File: src/rtl/lsb_mem_port.sv
// lsb_mem_port: requester-side engine for the LSB port of the memory controller.
// It takes one decoded load/store at a time and drives the controller's request
// interface. The request is held stable until mem_ok arrives. Load data is
// sign- or zero-extended and returned with its ROB tag.
// Optional feature macro: IO_UART_GUARD_EN. When it is defined, a store to the
// IO region that is accepted while the UART buffer is full waits in IO_WAIT.
module lsb_mem_port #(
    parameter int ROB_TAG_W = 4
) (
    input  logic                 clk,
    input  logic                 rst,
    input  logic                 rdy,
    input  logic                 flush,
    input  logic                 req_valid,
    output logic                 req_ready,
    input  logic                 req_is_load,
    input  logic [2:0]           req_funct3,
    input  logic [31:0]          req_addr,
    input  logic [31:0]          req_wdata,
    input  logic [ROB_TAG_W-1:0] req_tag,
    output logic                 resp_valid,
    output logic [ROB_TAG_W-1:0] resp_tag,
    output logic [31:0]          resp_data,
    output logic                 mem_en,
    output logic                 mem_rw,
    output logic [2:0]           mem_width,
    output logic [31:0]          mem_addr,
    output logic [31:0]          mem_wdata,
    input  logic [31:0]          mem_rdata,
    input  logic                 mem_ok,
    input  logic                 io_buffer_full
);

    typedef enum logic [1:0] {IDLE, IO_WAIT, BUSY, GAP} state_t;

    state_t                 state, state_nxt;
    logic                   is_load_q;
    logic [2:0]             funct3_q;
    logic [ROB_TAG_W-1:0]   tag_q;
    logic                   accept, start, stop, resp_fire, io_guard;

    // Extend raw controller data according to the load's size and signedness.
    function automatic logic [31:0] extend(input logic [2:0] f3, input logic [31:0] d);
        case (f3[1:0])
            2'b00:   extend = {{24{~f3[2] & d[7]}}, d[7:0]};
            2'b01:   extend = {{16{~f3[2] & d[15]}}, d[15:0]};
            default: extend = d;
        endcase
    endfunction

    // funct3 size code to controller byte count; code 11 is treated as a word.
    function automatic logic [2:0] byte_count(input logic [1:0] sz);
        case (sz)
            2'b00:   byte_count = 3'd1;
            2'b01:   byte_count = 3'd2;
            default: byte_count = 3'd4;
        endcase
    endfunction

`ifdef IO_UART_GUARD_EN
    // A store into the IO region must not reach the controller while the UART is full.
    assign io_guard = !req_is_load && (req_addr[17:16] == 2'b11) && io_buffer_full;
`else
    assign io_guard = 1'b0;
`endif

    // Acceptance is combinational. It is blocked in reset, when frozen, and on flush.
    assign req_ready = !rst && rdy && (state == IDLE) && !flush;

    // State register.
    always_ff @(posedge clk) begin
        if (rst)      state <= IDLE;
        else if (rdy) state <= state_nxt;
    end

    // Next-state logic. It also raises the control strobes that the datapath registers.
    always_comb begin
        state_nxt = state;
        accept    = 1'b0;
        start     = 1'b0;
        stop      = 1'b0;
        resp_fire = 1'b0;
        case (state)
            IDLE: begin
                if (req_valid && req_ready) begin
                    accept = 1'b1;
                    if (io_guard) begin
                        state_nxt = IO_WAIT;
                    end else begin
                        state_nxt = BUSY;
                        start     = 1'b1;
                    end
                end
            end
            IO_WAIT: begin
                if (flush && is_load_q) begin
                    state_nxt = IDLE;
                end else if (!io_buffer_full) begin
                    state_nxt = BUSY;
                    start     = 1'b1;
                end
            end
            BUSY: begin
                // A flushed load aborts and does not respond, even if ok arrives in the same cycle.
                if (flush && is_load_q) begin
                    state_nxt = GAP;
                    stop      = 1'b1;
                end else if (mem_ok) begin
                    state_nxt = GAP;
                    stop      = 1'b1;
                    resp_fire = 1'b1;
                end
            end
            default: state_nxt = IDLE;
        endcase
    end

    // Registered request fields, controller drive and response outputs.
    always_ff @(posedge clk) begin
        if (rst) begin
            is_load_q  <= 1'b0;
            funct3_q   <= '0;
            tag_q      <= '0;
            mem_en     <= 1'b0;
            mem_rw     <= 1'b0;
            mem_width  <= '0;
            mem_addr   <= '0;
            mem_wdata  <= '0;
            resp_valid <= 1'b0;
            resp_tag   <= '0;
            resp_data  <= '0;
        end else if (rdy) begin
            if (accept) begin
                is_load_q <= req_is_load;
                funct3_q  <= req_funct3;
                tag_q     <= req_tag;
                mem_rw    <= req_is_load;
                mem_width <= byte_count(req_funct3[1:0]);
                mem_addr  <= req_addr;
                mem_wdata <= req_wdata;
            end
            if (start)     mem_en <= 1'b1;
            else if (stop) mem_en <= 1'b0;
            resp_valid <= resp_fire;
            if (resp_fire) begin
                resp_tag  <= tag_q;
                resp_data <= is_load_q ? extend(funct3_q, mem_rdata) : 32'd0;
            end
        end
    end

endmodule

File: config.mk
export PLATFORM = ihp-sg13g2
export DESIGN_NAME = lsb_mem_port
export DESIGN_NICKNAME = d
export VERILOG_FILES = /design/src/rtl/lsb_mem_port.sv
export SDC_FILE = /design/constraint.sdc
export NUM_CORES = 1
export LEC_CHECK = 0
export BUFFER_PORTS_ARGS = -buffer_cell sg13g2_buf_4
export CAP_MARGIN = 20
export CELL_PAD_IN_SITES_DETAIL_PLACEMENT = 0
export CELL_PAD_IN_SITES_GLOBAL_PLACEMENT = 2
export CORE_ASPECT_RATIO = 1.1
export CORE_MARGIN = 24
export CORE_UTILIZATION = 34
export DETAILED_ROUTE_END_ITERATION = 6
export PLACE_DENSITY_LB_ADDON = 0.08
export RECOVER_POWER = 50
export SLEW_MARGIN = 20
export SYNTH_ARGS = -nofsm -noshare
export SYNTH_HDL_FRONTEND = slang
export SYNTH_SLANG_ARGS = --single-unit
File: constraint.sdc
create_clock -name clk -period 2.85 [get_ports clk]
set_clock_uncertainty 0.15 [all_clocks]
set_input_delay 0 -clock clk [delete_from_list [all_inputs] [get_ports clk]]
set_output_delay 0 -clock clk [all_outputs]
set_load 0.02 [all_outputs]
==> impl_metrics.json, run 1 <==
{
  "critPathLaunchType": "flip-flop",
  "final_common_cell": "nand2_1",
  "synth_top_area_cell": "dfrbpq_1",
  "synth_area_leaders": "dfrbpq_1 59%, nand2_1 13%, a21oi_1 9.6%",
  "wl_metal3_mm": 11.9,
  "vias": 5399,
  "ir_drop_v": 0.00418,
  "dieArea_um2": 46200,
  "finalCriticalPeriod_ns": 2.09,
  "core-area_um2": 27000,
  "overflow": 0,
  "drv_fanout": 1,
  "power_density_nw_per_um2": 294,
  "yosys.cell_types.count": 27,
  "drc": 0,
  "ys_seq_area_share_pct": 59.0,
  "htreeDepth": 5,
  "cap_violations": 0,
  "period_share_pct": 73.5,
  "max_freq_mhz": 478,
  "worst_ep_required_time_ns": 2.95,
  "busiest_layer": "Metal2",
  "numPortBuffers": 217,
  "timing.setup.tns_ns": 0,
  "die_h_um": 223,
  "viasPerCell": 4.94,
  "netlist_area_um2": 9460,
  "synth_top_cell_area_share_pct": 59.0,
  "wl_metal2_mm": 15.6,
  "max-slew-margin-rel_pct": 82.0,
  "end_kind": "flip-flop",
  "reg2reg_depth": 7,
  "rsz0062_at_grt": "false",
  "cts_tree": "done",
  "clk_path_buf_depth": 3,
  "synthFlopType": "dfrbpq_1",
  "worst_pin_slew_ns": 0.451,
  "worstPathArrival_ns": 2.19,
  "die-width_um": 207,
  "clkLatencyLatePin_ns": 0.36,
  "hold_class": "input pin to flip-flop",
  "syn_area_per_cell_um2": 17.4,
  "synth_seq_cells": 114,
  "hp-start": "req_valid",
  "wl_per_cell_um": 25.6,
  "cts_sinks": 114,
  "grt_pass1_wl_mm": 42.2,
  "reg2reg_from": "state[0]$_SDFFE_PP0P_",
  "synth_cells": 543,
  "timing.rr.end": "mem_en$_SDFFE_PP0P_",
  "reg2reg_slack_ns": 0.76,
  "drive_gt1_share_pct": 14.8,
  "grt_pass1_vias": 5844,
  "core.rowCount": 45,
  "holdPathStages": 5,
  "setup_viol": 0,
  "post-dp-hpwl_mm": 21.5,
  "place_ws_ns": 1.20,
  "gp_congestion": 0.567,
  "antenna_left": 0,
  "status": "finished with violations",
  "diodes": 0,
  "hold_viol_final": 0,
  "dp_cells": 882,
  "gr-usage-metal4_pct": 0,
  "min_to": "mem_addr[6]$_SDFFE_PP0P_",
  "ios": 218,
  "drt_iter0_drc": 189,
  "cts-buffers-inserted": 49,
  "crit_type": "flip-flop to flip-flop",
  "grt_util_metal2_pct": 21.4,
  "grt_util_all_layers_pct": 8.20,
  "crit_start": "state[0]$_SDFFE_PP0P_",
  "drt_first_pass_iters": 4,
  "taps": 0,
  "grtUsagemetal3_pct": 12.4,
  "routed_wl_mm": 28.0,
  "nets": 1193,
  "root_buffer": "buf_8",
  "violations": "max-fanout violations",
  "grt_max_degree": 17,
  "yosysWarnings": 1,
  "clk_pin_slew_ns": 0.02,
  "final_cell_mix": "174 x nand2_1, 166 x buf_1, 149 x dlygate4sd3_1",
  "antenna_found_initial": 0,
  "syn2layout_area_growth_pct": 74.8,
  "wl_metal4_um": 471,
  "p_leak_nw": 794,
  "cp_max_fo": 7,
  "initial_utilization_pct": 35.0,
  "fin_ws_ns": 0.756,
  "maxSlewViolCount": 0,
  "fin_cells": 1094
}
-- metrics by stage --
| step | instance area (µm²) | hold WS (ns) | power (mW) | util (%) |
|---|---|---|---|---|
| after floorplan | 10300 | -0.0442 | 2.31 | - |
| after global placement | 13300 | 0.0203 | 2.44 | 49.2 |
| after detailed placement | 13300 | 0.0256 | 2.44 | 49.2 |
| after CTS | 17300 | 0.0103 | 4.89 | 64.1 |
| after global routing | 16500 | 0.0149 | 5.00 | 61.2 |
| final | 16500 | 0.0286 | 4.86 | 61.2 |
-- power by group --
part	internal [mW]	switching [mW]	total, mW
combinational	0.203	0.124	0.327
sequential	2.20	0.00751	2.20
clock	1.67	0.649	2.32
total	4.07	0.780	4.86
-- registers in the layout, indices dropped and copies added, names as in the netlist --
register	cells
funct3_q	3
resp_tag	4
mem_addr	32
tag_q	4
mem_width	2
resp_valid	1
resp_data	32
is_load_q	1
mem_wdata	32
mem_en	1
state	2
-- timing repair --
item	CTS	global route
hold buffers	149	0
endpoints found under the hold margin	113	0
gates resized for setup	0	0
setup buffers	0	0
-- layer usage --
metal	vias to the layer above	share of wire, %
Metal5	-	0
Metal3	75	43
Metal4	0	1.7
Metal1	2903	-
Metal2	2421	56
-- cell usage after synthesis (2+ instances only) --
library cell	instances
buf_2	12
nand4_1	2
buf_1	25
buf_8	8
nand3_1	17
o21ai_1	19
and3_1	2
dfrbpq_1	114
mux2_1	9
nor2_2	2
a21oi_1	100
nand2_1	174
inv_1	4
and4_1	2
nor2_1	3
buf_4	6
nand3b_1	18
a22oi_1	16
a21o_1	2
-- critical path: stages, from the launching register on --
cell and delay (ns):
dfrbpq_1 0.20, nor2b_1 0.19, and4_1 0.30, buf_1 0.21, o21ai_1 0.10, dlygate4sd3_1 0.39, a21oi_1 0.07, dlygate4sd3_1 0.37
-- cells by family (layout without fill, tap and decap cells) --
family	after synthesis	in the layout	share of synthesized area [%]
mux	9	9	1.73
flops	114	114	59.0
buf+inv	55	493	6.21
simple gates	227	227	19.5
compound gates	137	137	13.5
other cells	1	114	0.0767
-- cell type report --
cell class | instances | area (µm²)
flip-flops and latches | 114 | 5580
clock buffers | 49 | 1500
fillers | 1421 | 10500
tie cells | 114 | 827
repair buffers | 426 | 5250
multi-input cells | 373 | 3280
clock inverters | 14 | 76.2
inverters | 4 | 21.8
-- worst max path at each step --
stage                                 endpoint  slack, ns  cells after the start
floorplan           resp_data[22]$_SDFFE_PP0P_       1.71                      7
global placement     mem_wdata[8]$_SDFFE_PP0P_       1.26                      7
detailed placement  resp_data[15]$_SDFFE_PP0P_       1.20                      7
CTS                        mem_en$_SDFFE_PP0P_       0.84                      7
global route               mem_en$_SDFFE_PP0P_       0.65                      7
finish                     mem_en$_SDFFE_PP0P_       0.76                      7
Note: power is estimated with default switching activity, not from simulation.
==> run 2, diff against run 1 <==
ABC_AREA = 1   (was unset)
CORE_UTILIZATION = 31   (was 34)
clock period = 2 ns   (was 2.85 ns; I/O delays follow)
==> run 2 against run 1 <==
The run still ends with max-fanout violations unresolved; total power up 44%; critical path type unchanged; clock power rose by 43%; register-to-register slack got worse by 0.56 ns; highest routed layer unchanged; sequential share of layout area grew 0.46 points; final cell count grew 2.3%; critical path depth up 2; global-route usage fell by 0.44 points; sequential cell count unchanged.
==> impl_metrics.json, run 2 <==
{
  "status": "finished with violations",
  "violations": "max-fanout violations",
  "p_seq_share_pct": 45.5,
  "netlist_area_um2": 9270,
  "worstPathArrival_ns": 1.91,
  "clk_path_buf_depth": 3,
  "nets": 1218,
  "synth_top_area_cell": "dfrbpq_1",
  "final_common_cell": "buf_1",
  "cap_violations": 0,
  "hold_class": "input pin to flip-flop",
  "cp_max_fo": 4,
  "wl_metal4_um": 330,
  "root_buffer": "buf_8",
  "ir_drop_v": 0.0127,
  "drive_gt1_share_pct": 14.8,
  "critPathLaunchType": "flip-flop",
  "reg2reg_depth": 9,
  "yosysWarnings": 1,
  "clkLatencyLatePin_ns": 0.38,
  "worst_ep_required_time_ns": 2.10,
  "post-cts-setup-buffer-count": 0,
  "ys_seq_area_share_pct": 60.3,
  "synth_compound_area_share_pct": 21.1,
  "cts_sinks": 114,
  "rsz0062_at_grt": "false",
  "synthFlopType": "dfrbpq_1",
  "power_frac_comb_pct": 7.0,
  "grt_util_all_layers_pct": 7.76,
  "p_leak_nw": 938,
  "syn_area_per_cell_um2": 16.3,
  "cts-buffers-inserted": 49,
  "timing.setup.tns_ns": 0,
  "fin_area_um2": 16300,
  "ios": 218,
  "drc": 0,
  "drt_iter0_drc": 176,
  "overflow": 0,
  "finalCriticalPeriod_ns": 1.80,
  "reg_top3": "mem_addr: 32 flops, mem_wdata: 32 flops, resp_data: 32 flops",
  "drv_fanout": 1,
  "synthSimpleGateAreaFrac_pct": 7.68,
  "cts_tree": "done",
  "synth-xor-area-share_pct": 0,
  "grt_pass1_vias": 6072,
  "wl_metal3_mm": 12.7,
  "synth_area_leaders": "dfrbpq_1 60%, a21oi_1 10%, o21ai_1 9.8%",
  "taps": 0,
  "drt_first_pass_iters": 4,
  "fill_cells": 1660,
  "numPortBuffers": 217,
  "viasPerCell": 4.79,
  "ys_top_cells_by_count": "114 x dfrbpq_1, 106 x a21oi_1, 106 x inv_1, 100 x o21ai_1, 60 x nand2_1",
  "synth_cells": 568,
  "power_switching_mw": 1.15,
  "syn2layout_area_growth_pct": 76.2,
  "post-dp-hpwl_mm": 21.5,
  "holdPathStages": 6,
  "grt_pass1_wl_mm": 42.3,
  "antenna_left": 0,
  "diodes": 0,
  "p_clk_share_pct": 47.5,
  "max-slew-margin-rel_pct": 89.3,
  "antenna_found_initial": 0,
  "period_share_pct": 90.2,
  "vias": 5360,
  "crit_type": "flip-flop to flip-flop",
  "wl_per_cell_um": 24.7,
  "power_density_nw_per_um2": 427,
  "max_freq_mhz": 554,
  "yosys.cell_types.count": 20,
  "gp_congestion": 0.594,
  "routed_wl_mm": 27.6,
  "maxSlewViolCount": 0,
  "final_cell_mix": "168 x buf_1, 138 x dlygate4sd3_1, 120 x inv_1",
  "grt_max_degree": 17,
  "synth_most_common_cell": "dfrbpq_1",
  "hold_viol_final": 0,
  "synth_seq_cells": 114,
  "die-width_um": 213,
  "clk_pin_slew_ns": 0.02,
  "worst_pin_slew_ns": 0.269,
  "htreeDepth": 5,
  "p_sw_share_pct": 16.5,
  "synthMuxAreaShare_pct": 0,
  "place_area_um2": 13300,
  "setup_viol": 0,
  "synth_top_cell_area_share_pct": 60.3,
  "end_kind": "flip-flop",
  "core.rowCount": 47,
  "wl_metal2_mm": 14.6,
  "p_int_mw": 5.82,
  "dieArea_um2": 48800,
  "core-area_um2": 29200,
  "synth_comb_area_leader": "compound AO/OA/AOI/OAI gates",
  "die_h_um": 229,
  "initial_utilization_pct": 31.7
}
-- run 2: cell count changes after synthesis, moves of 4 or more --
cell      previous run  this run
mux2_1               9         0
buf_4                6         2
o21ai_1             19       100
a22oi_1             16         8
nand3b_1            18         2
nand2_1            174        60
nand3_1             17         5
a21oi_1            100       106
inv_1                4       106
nor2_1               3        11
-- run 2: final timing paths --
check / startpoint / to / slack (ns)
max: state[1]$_SDFFE_PP0P_ / state[0]$_SDFFE_PP0P_ / 0.20
min: flush / mem_wdata[10]$_SDFFE_PP0P_ / 0.05
max reg2reg: state[1]$_SDFFE_PP0P_ / state[0]$_SDFFE_PP0P_ / 0.20
min reg2reg: mem_addr[30]$_SDFFE_PP0P_ / mem_addr[30]$_SDFFE_PP0P_ / 0.13
-- run 2: layer usage --
metal	up-vias	share of wire (%)	track usage [%]
Metal1	2913	-	-
Metal5	-	0	0
Metal3	66	46	12.8
Metal4	0	1.2	0.0909
Metal2	2381	53	18.7
-- run 2: power groups by stage --
stage | logic, mW | registers [mW] | clock network (mW)
after floorplan | 0.122 | 3.22 | 0
after global placement | 0.361 | 3.20 | 0
after detailed placement | 0.363 | 3.20 | 0
after CTS | 0.512 | 3.18 | 3.36
after global routing | 0.535 | 3.18 | 3.51
final | 0.488 | 3.17 | 3.31
-- run 2: repair_timing --
item,4_1_cts,5_1_grt
hold buffers,136,3
setup endpoints to repair,0,1
gates resized for setup,0,4
endpoints found under the hold margin,111,3
-- run 2: cell families after synthesis --
kind of cell | count (synthesis)
other | 1
buffers and inverters | 149
and+or+nand+nor | 90
DFF | 114
AOI/OAI and AO/OA | 214
-- run 2: area by class of cell --
type,instances,area (µm²),area share [%]
clock inverters,14,76.2,0.467
multi-input cells,304,2670,16.3
repair buffers,418,5090,31.2
flip-flops and latches,114,5590,34.2
inverters,106,577,3.53
clock buffers,49,1500,9.21
tie cells,114,827,5.07
-- run 2: metrics by stage --
stage / utilization [%] / cells / hold slack [ns] / worst slack (ns) / power [mW]
after detailed placement: 45.4 / 918 / 0.00658 / 0.541 / 3.56
after CTS: 58.4 / 1117 / 0.0108 / 0.0203 / 7.05
after global placement: 45.4 / 918 / 0.0141 / 0.571 / 3.56
final: 55.8 / 1119 / 0.0462 / 0.196 / 6.97
after floorplan: - / 681 / -0.0401 / 0.853 / 3.34
after global routing: 55.8 / 1119 / 0.0159 / 0.0449 / 7.22
-- run 2: worst max-delay path, cell delays in order (launching register included) --
cell and delay, ns:
dfrbpq_1 0.19, inv_1 0.06, nor2_1 0.14, inv_1 0.06
nor2_1 0.10, nand3b_1 0.10, dlygate4sd3_1 0.38, nand2_1 0.05
a21oi_1 0.08, dlygate4sd3_1 0.38
==> run 3, diff against run 2 <==
HOLD_SLACK_MARGIN = 0.12   (was unset)
==> run 3 against run 2 <==
The flow still finishes with violations (max-fanout violations); final cell count is 9.2% higher; highest routed layer unchanged; critical path depth is 2 higher; via count is 8.0% higher; setup slack worse by 0.14 ns; largest power group unchanged; core utilization is 5.7 points higher; critical endpoint is now mem_addr[19]$_SDFFE_PP0P_.
==> impl_metrics.json, run 3 (synthesis results as in run 2) <==
{
  "grt_pass1_wl_mm": 44.3,
  "post-route-util_pct": 61.5,
  "final_cell_mix": "237 x dlygate4sd3_1, 170 x buf_1, 120 x inv_1",
  "fin_cells": 1222,
  "status": "finished with violations",
  "core.rowCount": 47,
  "cp_max_fo": 8,
  "wl_metal2_mm": 16.1,
  "dieArea_um2": 48800,
  "root_buffer": "buf_8",
  "drt_first_pass_iters": 4,
  "worstPathArrival_ns": 2.04,
  "clk_path_buf_depth": 3,
  "power_density_nw_per_um2": 394,
  "period_share_pct": 97.3,
  "hold_viol_final": 0,
  "hp-start": "req_addr[31]",
  "htreeDepth": 5,
  "core-area_um2": 29200,
  "cts-buffers-inserted": 49,
  "antenna_found_initial": 0,
  "drc": 0,
  "max_freq_mhz": 514,
  "clkLatencyLatePin_ns": 0.37,
  "setup_viol": 0,
  "nets": 1321,
  "routed_wl_mm": 29.7,
  "drv_fanout": 1,
  "initial_utilization_pct": 31.7,
  "worst_ep_required_time_ns": 2.09,
  "end_kind": "flip-flop",
  "violations": "max-fanout violations",
  "ios": 218,
  "drt_iter0_drc": 236,
  "crit_start": "rdy",
  "cts_tree": "done",
  "holdPathStages": 4,
  "hold_class": "input pin to flip-flop",
  "diodes": 0,
  "antenna_left": 0,
  "grt_pass1_vias": 6271,
  "vias": 5788,
  "clk_pin_slew_ns": 0.02,
  "place_ws_ns": 0.541,
  "grt_util_all_layers_pct": 8.09,
  "grt_max_degree": 17,
  "numPortBuffers": 217,
  "cap_violations": 0,
  "reg_top3": "mem_addr: 32 flops, mem_wdata: 32 flops, resp_data: 32 flops",
  "reg2reg_from": "state[1]$_SDFFE_PP0P_",
  "critPathLaunchType": "input pin",
  "finalCriticalPeriod_ns": 1.95,
  "reg2reg_depth": 9,
  "crit_type": "input pin to flip-flop",
  "maxSlewViolCount": 0,
  "syn2layout_area_growth_pct": 94.2,
  "final_common_cell": "dlygate4sd3_1",
  "die_h_um": 229,
  "drive_gt1_share_pct": 14.0,
  "wl_metal3_mm": 13.0,
  "total_power_mw": 7.09,
  "overflow": 0,
  "gp_congestion": 0.594,
  "dp_cells": 918,
  "max-slew-margin-rel_pct": 91.5,
  "wl_per_cell_um": 24.3,
  "fin_ws_ns": 0.0533,
  "post-dp-hpwl_mm": 21.5,
  "taps": 0,
  "wl_metal4_um": 586,
  "worst_pin_slew_ns": 0.214,
  "ir_drop_v": 0.00793,
  "cts_sinks": 114,
  "p_leak_nw": 869,
  "viasPerCell": 4.74,
  "die-width_um": 213
}
[run 3: changes by cell type in the layout (fill, tap and decap cells not counted), sizes merged]
cell         before  now
buf             329  333
dlygate4sd3     138  237
[run 3: power breakdown]
group | switching, mW | total [mW] | internal (mW)
registers | 0.0178 | 3.17 | 3.16
logic | 0.226 | 0.602 | 0.377
clock network | 0.924 | 3.31 | 2.39
[run 3: final timing paths]
check | to | slack, ns
setup / recovery | mem_addr[19]$_SDFFE_PP0P_ | 0.05
hold / removal | mem_addr[31]$_SDFFE_PP0P_ | 0.11
setup reg to reg | resp_data[30]$_SDFFE_PP0P_ | 0.14
hold reg to reg | mem_addr[30]$_SDFFE_PP0P_ | 0.13
[run 3: what timing repair did]
action / CTS / global route
hold buffers: 198 / 40
setup buffers: 0 / 4
endpoints found under the hold margin: 111 / 26
gates resized for setup: 0 / 5
setup endpoints to repair: 0 / 22
[run 3: routing by layer]
| layer | track usage, % | share of wire [%] | up-vias |
|---|---|---|---|
| Metal5 | 0 | 0 | - |
| Metal4 | 0.218 | 2.0 | 0 |
| Metal3 | 12.9 | 44 | 92 |
| Metal2 | 20.0 | 54 | 2577 |
| Metal1 | - | - | 3119 |
[run 3: worst max-delay path, cell delays in order]
cell	delay (ns)
dlygate4sd3_1	0.36
buf_4	0.11
dlygate4sd3_1	0.43
inv_1	0.13
nor2_1	0.09
nand4_1	0.11
buf_4	0.11
buf_1	0.15
o21ai_1	0.12
dlygate4sd3_1	0.40
a21oi_1	0.03
[run 3: layout make-up]
type | count | area, µm²
sequential | 114 | 5590
tie | 114 | 827
clock buffer | 49 | 1500
inverter | 106 | 577
multi-input combinational | 304 | 2680
clock inverter | 14 | 76.2
fill | 1555 | 11300
timing repair buffer | 521 | 6750
[run 3: metrics by stage]
stage / instance area [µm²] / hold WS (ns) / TNS, ns
3_5_place_dp: 13300 / 0.00658 / 0
3_3_place_gp: 13300 / 0.0141 / 0
6_report: 18000 / 0.113 / 0
2_1_floorplan: 10100 / -0.0401 / 0
5_1_grt: 18000 / 0.125 / -0.0902
4_1_cts: 18100 / -0.272 / 0
